$ cat src/rtl/ponylink_ioctl_pkg.sv
// Shared definitions for the ponylink I/O controller: the sequencing state
// enum, parameter defaults and a small sizing helper.
// Optional feature macro: PONYLINK_IOCTL_COLLDET_EN (collision detection).
package ponylink_ioctl_pkg;

    typedef enum logic [1:0] {
        WAIT_LOCK  = 2'd0,
        SERDES_RST = 2'd1,
        CORE_RST   = 2'd2,
        RUN        = 2'd3
    } state_t;

    localparam int DEF_PARBITS           = 4;
    localparam int DEF_LOCK_CYCLES       = 4;
    localparam int DEF_SERDES_RST_CYCLES = 8;
    localparam int DEF_CORE_RST_CYCLES   = 8;
    localparam int DEF_TRI_HOLD          = 3;
    localparam int DEF_COLL_LAT          = 2;

    // Largest of three phase lengths, used to size the shared phase counter.
    function automatic int max3(input int a, input int b, input int c);
        int m;
        m = a;
        if (b > m) m = b;
        if (c > m) m = c;
        return m;
    endfunction

endpackage

$ cat src/rtl/ponylink_ioctl_sync.sv
// Two-flop synchronizer for the asynchronous PLL lock indication.
// Cleared to 0 while resetn is low so a reset always restarts sequencing.
module ponylink_ioctl_sync (
    input  logic clk,
    input  logic resetn,
    input  logic d,
    output logic q
);

    logic meta_q;

    // Two-stage resynchronisation into the clk domain.
    always_ff @(posedge clk or negedge resetn) begin
        if (!resetn) begin
            meta_q <= 1'b0;
            q      <= 1'b0;
        end else begin
            meta_q <= d;
            q      <= meta_q;
        end
    end

endmodule

$ cat src/rtl/ponylink_ioctl.sv
// Ponylink I/O controller: sequences SERDES and core resets from PLL lock,
// converts per-bit drive enables into an OSERDES data word (undriven bits
// repeat the last driven value) plus a tristate control with hold-off, and
// forwards received words to the core while running.
// Optional feature macro: PONYLINK_IOCTL_COLLDET_EN compiles in readback
// collision detection; without it collision/coll_count are tied to 0.
//
// Handshake: there is no valid/ready flow control; every clk cycle carries
// exactly one word in each direction and the core must accept serdes_in on
// every cycle that core_resetn is high.
module ponylink_ioctl
    import ponylink_ioctl_pkg::*;
#(
    parameter int PARBITS           = DEF_PARBITS,
    parameter int LOCK_CYCLES       = DEF_LOCK_CYCLES,
    parameter int SERDES_RST_CYCLES = DEF_SERDES_RST_CYCLES,
    parameter int CORE_RST_CYCLES   = DEF_CORE_RST_CYCLES,
    parameter int TRI_HOLD          = DEF_TRI_HOLD,
    parameter int COLL_LAT          = DEF_COLL_LAT
) (
    input  logic               clk,
    input  logic               resetn,
    input  logic               pll_locked,
    output logic               serdes_rst,
    output logic               core_resetn,
    input  logic [PARBITS-1:0] serdes_out,
    input  logic [PARBITS-1:0] serdes_en,
    output logic [PARBITS-1:0] serdes_in,
    output logic [PARBITS-1:0] oserdes_d,
    output logic               oserdes_t,
    input  logic [PARBITS-1:0] iserdes_q,
    input  logic               coll_clr,
    output logic               collision,
    output logic [7:0]         coll_count,
    output state_t             dbg_state
);

    localparam int CNT_W  = $clog2(max3(LOCK_CYCLES, SERDES_RST_CYCLES, CORE_RST_CYCLES) + 1);
    localparam int HOLD_W = (TRI_HOLD > 1) ? $clog2(TRI_HOLD) : 1;

    logic              lock_s;
    state_t            state_q, state_d;
    logic [CNT_W-1:0]  cnt_q, cnt_d;
    logic              run_ok;
    logic              last_q, last_d;
    logic [PARBITS-1:0] word_d;
    logic [HOLD_W-1:0] hold_q;

    ponylink_ioctl_sync u_sync (
        .clk    (clk),
        .resetn (resetn),
        .d      (pll_locked),
        .q      (lock_s)
    );

    assign dbg_state = state_q;

    // Datapath is live only in RUN with lock still present, so a lock drop
    // silences the pins on the same edge the FSM falls back to WAIT_LOCK.
    assign run_ok    = (state_q == RUN) && lock_s;
    assign serdes_in = (state_q == RUN) ? iserdes_q : '0;

    // Sequencing state, phase counter and registered reset outputs.
    always_ff @(posedge clk or negedge resetn) begin
        if (!resetn) begin
            state_q     <= WAIT_LOCK;
            cnt_q       <= '0;
            serdes_rst  <= 1'b1;
            core_resetn <= 1'b0;
        end else begin
            state_q     <= state_d;
            cnt_q       <= cnt_d;
            serdes_rst  <= (state_d == WAIT_LOCK) || (state_d == SERDES_RST);
            core_resetn <= (state_d == RUN);
        end
    end

    // Next-state: count each phase to its length; losing lock aborts anywhere.
    always_comb begin
        state_d = state_q;
        cnt_d   = cnt_q;
        if (!lock_s) begin
            state_d = WAIT_LOCK;
            cnt_d   = '0;
        end else begin
            case (state_q)
                WAIT_LOCK: begin
                    if (cnt_q == CNT_W'(LOCK_CYCLES - 1)) begin
                        state_d = SERDES_RST;
                        cnt_d   = '0;
                    end else begin
                        cnt_d = cnt_q + CNT_W'(1);
                    end
                end
                SERDES_RST: begin
                    if (cnt_q == CNT_W'(SERDES_RST_CYCLES - 1)) begin
                        state_d = CORE_RST;
                        cnt_d   = '0;
                    end else begin
                        cnt_d = cnt_q + CNT_W'(1);
                    end
                end
                CORE_RST: begin
                    if (cnt_q == CNT_W'(CORE_RST_CYCLES - 1)) begin
                        state_d = RUN;
                        cnt_d   = '0;
                    end else begin
                        cnt_d = cnt_q + CNT_W'(1);
                    end
                end
                default: begin
                    cnt_d = '0;
                end
            endcase
        end
    end

    // Bit scan: driven bits update "last", every bit takes the current "last".
    always_comb begin
        word_d = '0;
        last_d = last_q;
        for (int i = 0; i < PARBITS; i++) begin
            if (serdes_en[i]) last_d = serdes_out[i];
            word_d[i] = last_d;
        end
    end

    // Output word register and tristate hold-off countdown.
    always_ff @(posedge clk or negedge resetn) begin
        if (!resetn) begin
            oserdes_d <= '0;
            oserdes_t <= 1'b1;
            last_q    <= 1'b0;
            hold_q    <= '0;
        end else if (!run_ok) begin
            oserdes_d <= '0;
            oserdes_t <= 1'b1;
            last_q    <= 1'b0;
            hold_q    <= '0;
        end else begin
            oserdes_d <= word_d;
            last_q    <= last_d;
            if (|serdes_en) begin
                oserdes_t <= 1'b0;
                hold_q    <= HOLD_W'(TRI_HOLD - 1);
            end else if (hold_q != '0) begin
                oserdes_t <= 1'b0;
                hold_q    <= hold_q - HOLD_W'(1);
            end else begin
                oserdes_t <= 1'b1;
            end
        end
    end

`ifdef PONYLINK_IOCTL_COLLDET_EN
    // Entry layout: [PARBITS:1] = driven word, [0] = drive active.
    logic [PARBITS:0] coll_pipe [COLL_LAT];
    logic [PARBITS:0] coll_dly;
    logic             coll_hit;

    assign coll_dly = coll_pipe[COLL_LAT-1];
    assign coll_hit = coll_dly[0] && (coll_dly[PARBITS:1] != iserdes_q);

    // Delay the drive word to line up with its readback.
    always_ff @(posedge clk or negedge resetn) begin
        if (!resetn) begin
            for (int i = 0; i < COLL_LAT; i++) coll_pipe[i] <= '0;
        end else begin
            coll_pipe[0] <= {oserdes_d, ~oserdes_t};
            for (int i = 1; i < COLL_LAT; i++) coll_pipe[i] <= coll_pipe[i-1];
        end
    end

    // Sticky flag and saturating count; clearing beats a same-cycle hit.
    always_ff @(posedge clk or negedge resetn) begin
        if (!resetn) begin
            collision  <= 1'b0;
            coll_count <= '0;
        end else if (coll_clr || !run_ok) begin
            collision  <= 1'b0;
            coll_count <= '0;
        end else if (coll_hit) begin
            collision <= 1'b1;
            if (coll_count != 8'hFF) coll_count <= coll_count + 8'd1;
        end
    end
`else
    localparam int unused_coll_lat = COLL_LAT;
    logic unused_coll_clr;

    assign unused_coll_clr = coll_clr;
    assign collision       = 1'b0;
    assign coll_count      = '0;
`endif

endmodule

$ cat config.mk
export PLATFORM = ihp-sg13g2
export DESIGN_NAME = ponylink_ioctl
export DESIGN_NICKNAME = d
export VERILOG_FILES = /design/src/rtl/ponylink_ioctl_pkg.sv /design/src/rtl/ponylink_ioctl_sync.sv /design/src/rtl/ponylink_ioctl.sv
export SDC_FILE = /design/constraint.sdc
export NUM_CORES = 1
export LEC_CHECK = 0
export BUFFER_PORTS_ARGS = -buffer_cell sg13g2_buf_2
export CAP_MARGIN = 20
export CELL_PAD_IN_SITES_DETAIL_PLACEMENT = 1
export CELL_PAD_IN_SITES_GLOBAL_PLACEMENT = 1
export CORE_MARGIN = 20
export CORE_UTILIZATION = 32
export CTS_CLUSTER_DIAMETER = 30
export CTS_CLUSTER_SIZE = 5
export DETAILED_ROUTE_END_ITERATION = 6
export PLACE_DENSITY_LB_ADDON = 0.1
export RECOVER_POWER = 100
export SLEW_MARGIN = 15
export SYNTH_ARGS = -nofsm -noshare
export SYNTH_HDL_FRONTEND = slang
export SYNTH_SLANG_ARGS = --single-unit
$ cat constraint.sdc
create_clock -name clk -period 0.8 [get_ports clk]
set_input_delay 0.12 -clock clk [delete_from_list [all_inputs] [get_ports clk]]
set_output_delay 0.12 -clock clk [all_outputs]
set_load 0.02 [all_outputs]
After elaboration in Yosys (flattened, before gate mapping)
Cells that the tools add are included.
{ "word_totals": {"ff_bits": 18, "word_cells": 49} }
{ "classes": {"addsub": 2, "eq_ne": 8, "mux": 22, "n_reduce_logical": 7} }
{ "op_table": {"columns": ["operator", "count"], "rows": [
  ["$mux W4", 5],
  ["$mux W2", 7],
  ["$mux W1", 8],
  ["$pmux W4 S2", 1],
  ["$eq A2 B2 Y1 const B", 3],
  ["$pmux W2 S3", 1],
  ["$add A4 B1 Y4 const B", 1],
  ["$eq A2 B1 Y1 const B", 2],
  ["$eq A4 B2 Y1 const B", 1],
  ["$eq A4 B3 Y1 const B", 1],
  ["$logic_not A2 Y1", 2],
  ["$reduce_or A4 Y1", 1],
  ["$ne A3 B1 Y1 const B", 1],
  ["$reduce_bool A2 Y1", 1],
  ["$reduce_or A2 Y1", 1],
  ["$sub A2 B1 Y2 const B", 1],
  ["$logic_and A1 B1 Y1", 1],
  ["$logic_or A1 B1 Y1", 1]
]} }

Longest topological paths before layout
Gate-level depths: netlist of run 1.
{ "depth": {"word_depth": 6, "mapped_depth": 4, "depth_no_buf": 4} }

Hierarchy
A second synthesis of run 1 with hierarchy kept.
{ "hier_totals": {"cells_unflattened": 83, "area_unflattened_um2": 1424.3} }
{ "by_module_without_submodules": {"columns": ["mod", "instances", "cells_each", "area_each_um2", "seq_area_each_um2"], "rows": [
  ["ponylink_ioctl", 1, 81, 1326.3, 734.8],
  ["ponylink_ioctl_sync", 1, 2, 98.0, 98.0]
]} }

Worst setup path before layout of run 1
OpenSTA, ideal clock, no wires.
{ "synth_path": {"path_kind": "reg-to-reg", "from": "register state_q[0], in the netlist dbg_state[0]", "to": "register last_q", "setup_ps": 127, "t_arrival_ps": 657, "t_required_ps": 673, "slack_ps": 16, "stages_incl_launch_ff": 5, "n_path_buf": 0, "period_less_slack_ps": 784, "cell_sequence": "dfrbpq_1 -> inv_2 -> nor3_1 -> nand2b_1 -> o21ai_1"} }
{ "synth_via": {"elab_chain_cells": 3} }
{ "synth_rtl": {"columns": ["element", "line", "rtl"], "rows": [
  ["start, declared", "ponylink_ioctl.sv:42", "state_t state_q, state_d;"],
  ["start signal, assigned", "ponylink_ioctl.sv:71", "state_q <= state_d;"],
  ["$eq A2 B2 Y1", "ponylink_ioctl.sv:60", "assign run_ok = (state_q == RUN) && lock_s;"],
  ["$logic_and A1 B1 Y1", "ponylink_ioctl.sv:60", null],
  ["$mux W1", "ponylink_ioctl.sv:135", "end else if (!run_ok) begin"],
  ["end signal, assigned", "ponylink_ioctl.sv:142", "last_q <= last_d;"],
  ["end, declared", "ponylink_ioctl.sv:45", "logic last_q, last_d;"]
]} }
No other way between the ends.
A chain may end at the register's enable or synchronous reset.

Worst setup path after layout of run 1
{ "layout_path": {"from": "register state_q[0], in the netlist dbg_state[0]", "to": "output port serdes_in[0]"} }
{ "layout_via": {"elab_chain_cells": 2} }
{ "layout_rtl": {"columns": ["element", "line", "rtl"], "rows": [
  ["$eq A2 B2 Y1", "ponylink_ioctl.sv:61", "assign serdes_in = (state_q == RUN) ? iserdes_q : '0;"],
  ["$mux W4", "ponylink_ioctl.sv:61", null],
  ["end, declared", "ponylink_ioctl.sv:28", "output logic [PARBITS-1:0] serdes_in,"]
]} }
No other way between the ends.

==> flow_metrics.tcl, run 1 <==
set metrics [dict create \
    fin_crit_sh_pct 103 \
    irDropWorstVdd_mv 7.47 \
    postRouteAntennaNets 0 \
    synthToLayoutAreaGrowth_pct 37.6 \
    tritoncts "done" \
    synth_ff_type "dfrbpq_1" \
    nWellTaps 0 \
    regArea_sq_um 836 \
    regToRegStartpoint "cnt_q[0]$_DFF_PN0_" \
    status "finished with violations" \
    max_freq_mhz 1210 \
    placementRows 16 \
    clockBufferDepth 2 \
    worst-path-max-fanout 5 \
    setup_viol 4 \
    fp.coreArea_sq_um 4010 \
    routed_wl_microns 3200 \
    synth_seq_cells 17 \
    final.setup.worst_slack_ns -0.0263 \
    grt_usage_pct 4.11 \
    fin_nets 147 \
    n_antenna_cell 0 \
    slowest_delay_ns 0.20 \
    total_power_mw 1.62 \
    die_h_microns 107 \
    hp-start "serdes_out[3]" \
    slew_violations 0 \
    violations "setup timing" \
    place_area_sq_um 1730 \
    reg2reg_depth 4 \
    gp_congestion 0.493 \
    slew-limit-headroom_pct 91.1 \
    drive_gt1_share_pct 31.8 \
    r2r_setup_slack_ns 0.02 \
    initial_core_util_pct 35.6 \
    worstHoldPathCells 3 \
    path_cells "and2_2 -> and2_1 -> buf_8" \
    cp_num_buf_inv 1 \
    cp_top_family "simple AND/OR/NAND/NOR gates" \
    grt_first_pass_wirelength_microns 4810 \
    grt-ovfl-total 0 \
    finalInstanceArea_sq_um 1960 \
    cts_buffers 5 \
    first_iter_violations 9 \
    min_period_ns 0.826 \
    ys_seq_area_share_pct 58.5 \
    cts_sinks 17 \
    remaining_drc_errors 0 \
    grt_pass1_vias 742 \
    reg2reg_to "dbg_state[1]$_DFF_PN0_" \
    finalHoldViolations 0 \
    crit_end "serdes_in[0]" \
    ys_warn_count 1 \
    required_ns 0.68 \
    criticalPathCategory "reg -> out" \
    whs_ns 0.105 \
    io_buffers 27 \
    start_kind "flop" \
    cts.clk_slew.worst_paths_ns 0.06 \
    hpwl_microns 2480 \
    synthCells 83 \
    via_count 646 \
    grt_max_degree 9 \
    die-area_sq_um 11400 \
    netlist_area_sq_um 1420 \
    antenna_found_initial 0 \
    cts_htree_levels 2 \
    skew_ns 0.00741 \
    crit_slowest_cell "dfrbpq_2" \
    synth.largest_area_cell "dfrbpq_1" \
    power_leakage_nw 125 \
    place_ws_ns 0.00863 \
    wire_per_inst_microns 24.2 \
    endpoint_kind "output pin" \
    drv_cap 0 \
    first_pass_iters 4 \
    worst_pin_slew_ns 0.224 \
    die_w_microns 107 \
    synth.top_cell.area_share_pct 58.5 \
    rsz0062_at_grt "true" \
    power_density_nw_per_um2 826 \
    cp-startpoint "dbg_state[0]$_DFF_PN0_" \
    syn_avg_cell_area_sq_um 17.2 \
    cp_num_cells 3 \
    viasPerCell 4.89 \
    cp.arrival_ns 0.71 \
    hold_class "in -> reg" \
    fanout_violations 0 \
    synth.distinct_cells 23 \
    synthTopCellsByArea "dfrbpq_1 58%, buf_1 5.1%, nor2_1 5.1%, and2_1 3.8%, nor3_1 3.2%" \
    pin_count 38 \
    n_fill_cell 287 \
    multiInputGateArea_sq_um 492 \
    clk_latency_ns 0.19 \
    cts-root-buf "buf_2" \
    fin_setup_tns_ns -0.0914 \
]
==> per-layer routing <==
metal | part of all wire (%) | global-route usage (%) | wire (microns) | vias up
Metal5 | 0 | 0 | 0 | -
Metal4 | 0 | 0 | 0 | 0
Metal1 | - | - | - | 363
Metal3 | 41 | 6.69 | 1320 | 0
Metal2 | 59 | 10.2 | 1880 | 283
==> worst min path at each step <==
stage	end	slack, ns
final	last_q$_DFF_PN0_	0.11
after floorplan	u_sync.meta_q$_DFF_PN0_	0.15
after global placement	u_sync.q$_DFF_PN0_	0.19
after CTS	u_sync.meta_q$_DFF_PN0_	0.009
after global routing	last_q$_DFF_PN0_	0.09
after detailed placement	u_sync.q$_DFF_PN0_	0.19
==> Yosys cell counts, types with 3 or more instances <==
library cell and count:
nor2_1 10, nor2b_1 3, and2_1 6, nand2b_1 4, dfrbpq_1 17, inv_1 4, buf_1 10, nand3_1 4
nor3_1 5, a21oi_1 4
==> power breakdown <==
part | switching (mW) | total (mW) | internal [mW]
sequential | 0.00617 | 1.16 | 1.16
clock | 0.198 | 0.333 | 0.135
combinational | 0.0682 | 0.123 | 0.0544
total | 0.272 | 1.62 | 1.35
==> what timing repair did <==
action,CTS,global route
hold buffers,0,1
hold endpoints to repair,0,1
setup endpoints to repair,5,16
setup buffers,4,1
pin swaps,2,4
resized for setup,6,12
==> state kept, by name (all words and copies together) (netlist names) <==
register       flops
last_q             1
oserdes_t          1
hold_q             2
u_sync.q           1
cnt_q              4
u_sync.meta_q      1
core_resetn        1
dbg_state          2
serdes_rst         1
oserdes_d          3
==> layout by cell type (no fill, tap or decap), drive strengths merged <==
cell and instances:
buf 47, tielo 9, and3 1, dfrbpq 17
nor4 1, a21oi 4, a221oi 1, dlygate4sd3 1
nor3 6, nand2b 4, xnor2 1, a22oi 1
nand2 2, inv 10, o21ai 2, nand3 4
nor2 10, and2 6, mux2 1, nor2b 3
or3 1
==> tightest hold or removal path, stage by stage <==
cell and delay [ns]:
buf_2 0.06, nand3_1 0.05, o21ai_1 0.04
==> layout make-up <==
cell class / instances / area share [%]
flip-flops and latches: 17 / 42.7
multi-input cells: 48 / 25.1
repair buffers: 43 / 23.3
tie cells: 9 / 3.33
inverters: 7 / 2.41
clock buffers: 5 / 2.31
clock inverters: 3 / 0.833
==> kinds of logic after synthesis <==
kind of cell | count (synthesis) | synth area share, %
other | 1 | 0.510
DFF | 17 | 58.5
buffers and inverters | 17 | 8.41
AOI/OAI and AO/OA | 8 | 5.60
muxes | 1 | 1.40
and+or+nand+nor | 38 | 24.6
xor gates and xnor gates | 1 | 1.02
==> stage by stage <==
step | utilization (%) | cells
finish | 48.9 | 132
global route | 48.9 | 132
CTS | 46.4 | 130
detailed placement | 43.2 | 118
global placement | 43.2 | 118
floorplan | - | 91
Power figures use the tool's default switching activity.
==> inputs of run 2 (changes only) <==
Settings changed: RECOVER_POWER 100 to 50.
==> flow_metrics.tcl, run 2 (same netlist as run 1, synthesis figures left out) <==
set metrics [dict create \
    pin_count 38 \
    setup_viol 4 \
    die_w_microns 107 \
    cts_sinks 17 \
    status "finished with violations" \
    wire_per_inst_microns 24.4 \
    power_density_nw_per_um2 822 \
    cp_num_cells 3 \
    fp.coreArea_sq_um 4010 \
    largest_register_ffs 4 \
    drv_cap 0 \
    reg_top3 "cnt_q: 4 flops, oserdes_d: 3 flops" \
    clk_latency_ns 0.19 \
    maxUsedRoutingLayer "Metal3" \
    rsz0062_at_grt "true" \
    reg2reg_depth 4 \
    final_util_pct 49.2 \
    gp_congestion 0.493 \
    nWellTaps 0 \
    tritoncts "done" \
    die_h_microns 107 \
    finalInstanceArea_sq_um 1970 \
    start_kind "flop" \
    cts.clk_slew.worst_paths_ns 0.06 \
    n_fill_cell 289 \
    multiInputGateArea_sq_um 492 \
    cp.arrival_ns 0.71 \
    max_freq_mhz 1210 \
    worst-path-max-fanout 5 \
    synthToLayoutAreaGrowth_pct 38.5 \
    fin_crit_sh_pct 103 \
    placementRows 16 \
    cts_htree_levels 2 \
    crit_slowest_cell "dfrbpq_2" \
    worst_pin_slew_ns 0.224 \
    first_pass_iters 4 \
    wl_metal4_microns 0 \
    viasPerCell 4.94 \
    place_area_sq_um 1730 \
    initial_core_util_pct 35.6 \
    crit_end "serdes_in[0]" \
    reg2reg_to "dbg_state[1]$_DFF_PN0_" \
    postRouteAntennaNets 0 \
    via_count 652 \
    skew_ns 0.00761 \
    routed_wl_microns 3220 \
    cp-startpoint "dbg_state[0]$_DFF_PN0_" \
    path_cells "and2_2 -> and2_1 -> buf_8" \
    grt_pass1_vias 742 \
    min_period_ns 0.828 \
    drive_gt1_share_pct 37.1 \
    final_cell_mix "29 x buf_2, 15 x dfrbpq_1, 11 x buf_1" \
    irDropWorstVdd_mv 7.47 \
    power_leakage_nw 125 \
    final.setup.worst_slack_ns -0.0277 \
    slowest_delay_ns 0.20 \
    hold_class "in -> reg" \
    fanout_violations 0 \
    regArea_sq_um 836 \
    wl_metal2_microns 1880 \
    fin_nets 147 \
    endpoint_kind "output pin" \
    required_ns 0.68 \
    hpwl_microns 2480 \
    cts-root-buf "buf_2" \
    violations "setup timing" \
    first_iter_violations 8 \
    finalHoldViolations 0 \
    criticalPathCategory "reg -> out" \
    grt_first_pass_wirelength_microns 4810 \
    metal3_length_microns 1340 \
    clockBufferDepth 2 \
    grt_usage_pct 4.11 \
    die-area_sq_um 11400 \
    grt_max_degree 9 \
    cp_num_buf_inv 1 \
    slew-limit-headroom_pct 91.1 \
    dp_cells 118 \
    antenna_found_initial 0 \
    largest_register "cnt_q" \
    fin_cells 132 \
    r2r_setup_slack_ns 0.02 \
    grt-ovfl-total 0 \
    io_buffers 27 \
    remaining_drc_errors 0 \
    slew_violations 0 \
    regToRegStartpoint "cnt_q[0]$_DFF_PN0_" \
    n_antenna_cell 0 \
    cts_buffers 5 \
    cp_top_family "simple AND/OR/NAND/NOR gates" \
    layout_commonest_cell "buf_2" \
]
## run 2: cell count changes in the layout (fill, tap and decap cells not counted)
cell,delta
buf_2,+7
buf_1,-7
## run 2: where the power goes
part | internal (mW) | total [mW] | switching (mW)
clock | 0.135 | 0.334 | 0.199
combinational | 0.0544 | 0.123 | 0.0682
sequential | 1.16 | 1.16 | 0.00617
total | 1.35 | 1.62 | 0.273
## run 2: layout make-up
type	instances	share of cell area [%]
multi-input combinational	48	24.9
inverter	7	2.39
clock inverter	3	0.828
timing repair buffer	43	23.8
tie	9	3.31
clock buffer	5	2.30
sequential	17	42.4
## run 2: worst min-delay path by stage
stage	from	to	slack, ns	cells after the start
floorplan	pll_locked	u_sync.meta_q$_DFF_PN0_	0.15	0
global placement	u_sync.meta_q$_DFF_PN0_	u_sync.q$_DFF_PN0_	0.19	0
detailed placement	u_sync.meta_q$_DFF_PN0_	u_sync.q$_DFF_PN0_	0.19	0
CTS	pll_locked	u_sync.meta_q$_DFF_PN0_	0.009	1
global route	serdes_out[3]	last_q$_DFF_PN0_	0.09	3
finish	serdes_out[3]	last_q$_DFF_PN0_	0.10	3
## run 2: worst reg2reg max path, stage by stage, from the launching register on
cell and delay, ns:
dfrbpq_1 0.20, nand2_2 0.08, nor3_2 0.14, a21oi_1 0.11
nor2_1 0.11
## run 2: timing repair
action,CTS,global route
pin swaps,2,4
setup endpoints to repair,5,16
hold buffers,0,1
setup buffers,4,1
endpoints found under the hold margin,0,1
cloned,0,0
resized for setup,6,12
## run 2: layer usage
| layer | global-route usage, % | up-vias |
|---|---|---|
| Metal2 | 10.2 | 289 |
| Metal1 | - | 363 |
| Metal4 | 0 | 0 |
| Metal5 | 0 | - |
| Metal3 | 6.69 | 0 |
## run 2: metrics by stage
step	worst slack, ns	hold slack [ns]	power [mW]	TNS [ns]
6_report	-0.0277	0.104	1.62	-0.0968
5_1_grt	-0.0921	0.0904	1.69	-0.461
4_1_cts	-0.0336	0.00925	1.62	-0.174
3_5_place_dp	0.00863	0.191	1.29	0
3_3_place_gp	0.0304	0.185	1.28	0
2_1_floorplan	0.0158	0.152	1.24	0
==> inputs of run 3 (changes only) <==
Settings changed: PLACE_DENSITY set to 0.74, PLACE_DENSITY_LB_ADDON 0.1 to not set.
==> flow_metrics.tcl, run 3 (same netlist as run 1, synthesis figures left out) <==
set metrics [dict create \
    cts_htree_levels 2 \
    pin_count 38 \
    cp_top_family "simple AND/OR/NAND/NOR gates" \
    finalHoldViolations 0 \
    remaining_drc_errors 0 \
    metal3_length_microns 1200 \
    die-area_sq_um 11400 \
    status "finished with violations" \
    grt_pass1_vias 728 \
    fanout_violations 0 \
    endpoint_kind "output pin" \
    nWellTaps 0 \
    fin_crit_sh_pct 102 \
    wire_per_inst_microns 23.5 \
    min_period_ns 0.813 \
    wl_metal4_microns 5 \
    clk_latency_ns 0.18 \
    n_antenna_cell 0 \
    cts_buffers 5 \
    place_ws_ns -0.000201 \
    antenna_found_initial 0 \
    worst_pin_slew_ns 0.209 \
    grt_max_degree 9 \
    path_cells "and2_2 -> and2_1 -> buf_8" \
    cts-root-buf "buf_2" \
    drive_gt1_share_pct 37.3 \
    cts_sinks 17 \
    slowest_delay_ns 0.20 \
    start_kind "flop" \
    criticalPathCategory "reg -> out" \
    hold_class "in -> reg" \
    tritoncts "done" \
    grt-ovfl-total 0 \
    placementRows 16 \
    worst-path-max-fanout 5 \
    die_w_microns 107 \
    maxUsedRoutingLayer "Metal4" \
    first_pass_iters 4 \
    first_iter_violations 29 \
    rsz0062_at_grt "true" \
    required_ns 0.68 \
    final_util_pct 48.6 \
    grt_first_pass_wirelength_microns 4720 \
    max_freq_mhz 1230 \
    violations "setup timing" \
    layout_commonest_cell "buf_2" \
    wl_metal2_microns 1940 \
    dp_cells 114 \
    viasPerCell 4.94 \
    initial_core_util_pct 35.6 \
    hpwl_microns 2460 \
    drv_cap 0 \
    finalInstanceArea_sq_um 1950 \
    die_h_microns 107 \
    largest_register_ffs 4 \
    final_cell_mix "31 x buf_2, 14 x buf_1, 13 x dfrbpq_1" \
    crit_slowest_cell "dfrbpq_2" \
    fin_cells 134 \
    gp_congestion 0.492 \
    irDropWorstVdd_mv 5.46 \
    slew_violations 0 \
    total_power_mw 1.60 \
    cts.clk_slew.worst_paths_ns 0.06 \
    postRouteAntennaNets 0 \
    cp.arrival_ns 0.69 \
    io_buffers 27 \
    fp.coreArea_sq_um 4010 \
    slew-limit-headroom_pct 91.7 \
    cp_num_buf_inv 1 \
    place_area_sq_um 1700 \
    skew_ns 0.00512 \
    largest_register "cnt_q" \
    reg_top3 "cnt_q: 4 flops, oserdes_d: 3 flops" \
    final.setup.worst_slack_ns -0.0125 \
    via_count 662 \
    power_density_nw_per_um2 820 \
    clockBufferDepth 2 \
    power_leakage_nw 125 \
    setup_viol 4 \
    synthToLayoutAreaGrowth_pct 36.8 \
    routed_wl_microns 3150 \
    r2r_setup_slack_ns 0.04 \
    grt_usage_pct 4.02 \
    fin_nets 149 \
]
## run 3: cell types whose count changed in the layout (fill, tap and decap cells not counted)
cell / change
nor2_1: -1
nor3_1: +2
nor2_2: +1
buf_4: -1
nor3_2: -2
a21oi_2: +1
a21oi_1: -1
buf_2: +2
buf_1: +3
dfrbpq_2: +2
dfrbpq_1: -2
buf_8: -2
## run 3: worst register-to-register path, stage by stage, from the launching register on
cell and delay, ns:
dfrbpq_2 0.20, buf_2 0.08, inv_2 0.04, nor3_2 0.08
buf_2 0.10, buf_1 0.07, and2_1 0.08
## run 3: worst paths after layout
path                                         startpoint                     end  depth (start not counted)
worst min-delay path                      serdes_out[3]        last_q$_DFF_PN0_                          3
max in group asynchronous                        resetn  oserdes_d[2]$_DFF_PN0_                          2
min in group asynchronous                        resetn  dbg_state[0]$_DFF_PN0_                          1
worst max-delay path             dbg_state[0]$_DFF_PN0_            serdes_in[0]                          3
worst min register to register  u_sync.meta_q$_DFF_PN0_      u_sync.q$_DFF_PN0_                          0
worst max register to register   dbg_state[0]$_DFF_PN0_  oserdes_d[0]$_DFF_PN0_                          6
## run 3: area by class of cell
class / instances / area (sq um)
Tie cell: 9 / 65.3
Clock buffer: 5 / 45.4
Inverter: 7 / 47.2
Clock inverter: 3 / 16.3
Multi-Input combinational cell: 48 / 486
Sequential cell: 17 / 840
Timing Repair Buffer: 45 / 448
Fill cell: 290 / 2060
## run 3: stage by stage
step,hold slack (ns),setup TNS (ns)
after floorplan,0.152,0
after global placement,0.185,0
after detailed placement,0.195,-0.000201
after CTS,0.0163,-0.0807
after global routing,0.107,-0.376
final,0.113,-0.0364
## run 3: layer usage
metal   vias to the layer above  track usage (%)
Metal5                        -                0
Metal4                        0                0
Metal3                        2             5.80
Metal2                      294             10.9
Metal1                      366                -
## run 3: where the power goes
group | internal [mW] | switching (mW) | total (mW)
clock network | 0.135 | 0.180 | 0.316
logic | 0.0481 | 0.0668 | 0.115
registers | 1.16 | 0.00717 | 1.17
total | 1.34 | 0.254 | 1.60
## run 3: repair_timing
action / in CTS / in global routing
hold buffers: 0 / 1
gates cloned: 0 / 0
pin swaps: 4 / 9
setup buffers: 6 / 6
setup endpoints to repair: 7 / 12
hold endpoints to repair: 0 / 1
gates resized for setup: 8 / 8
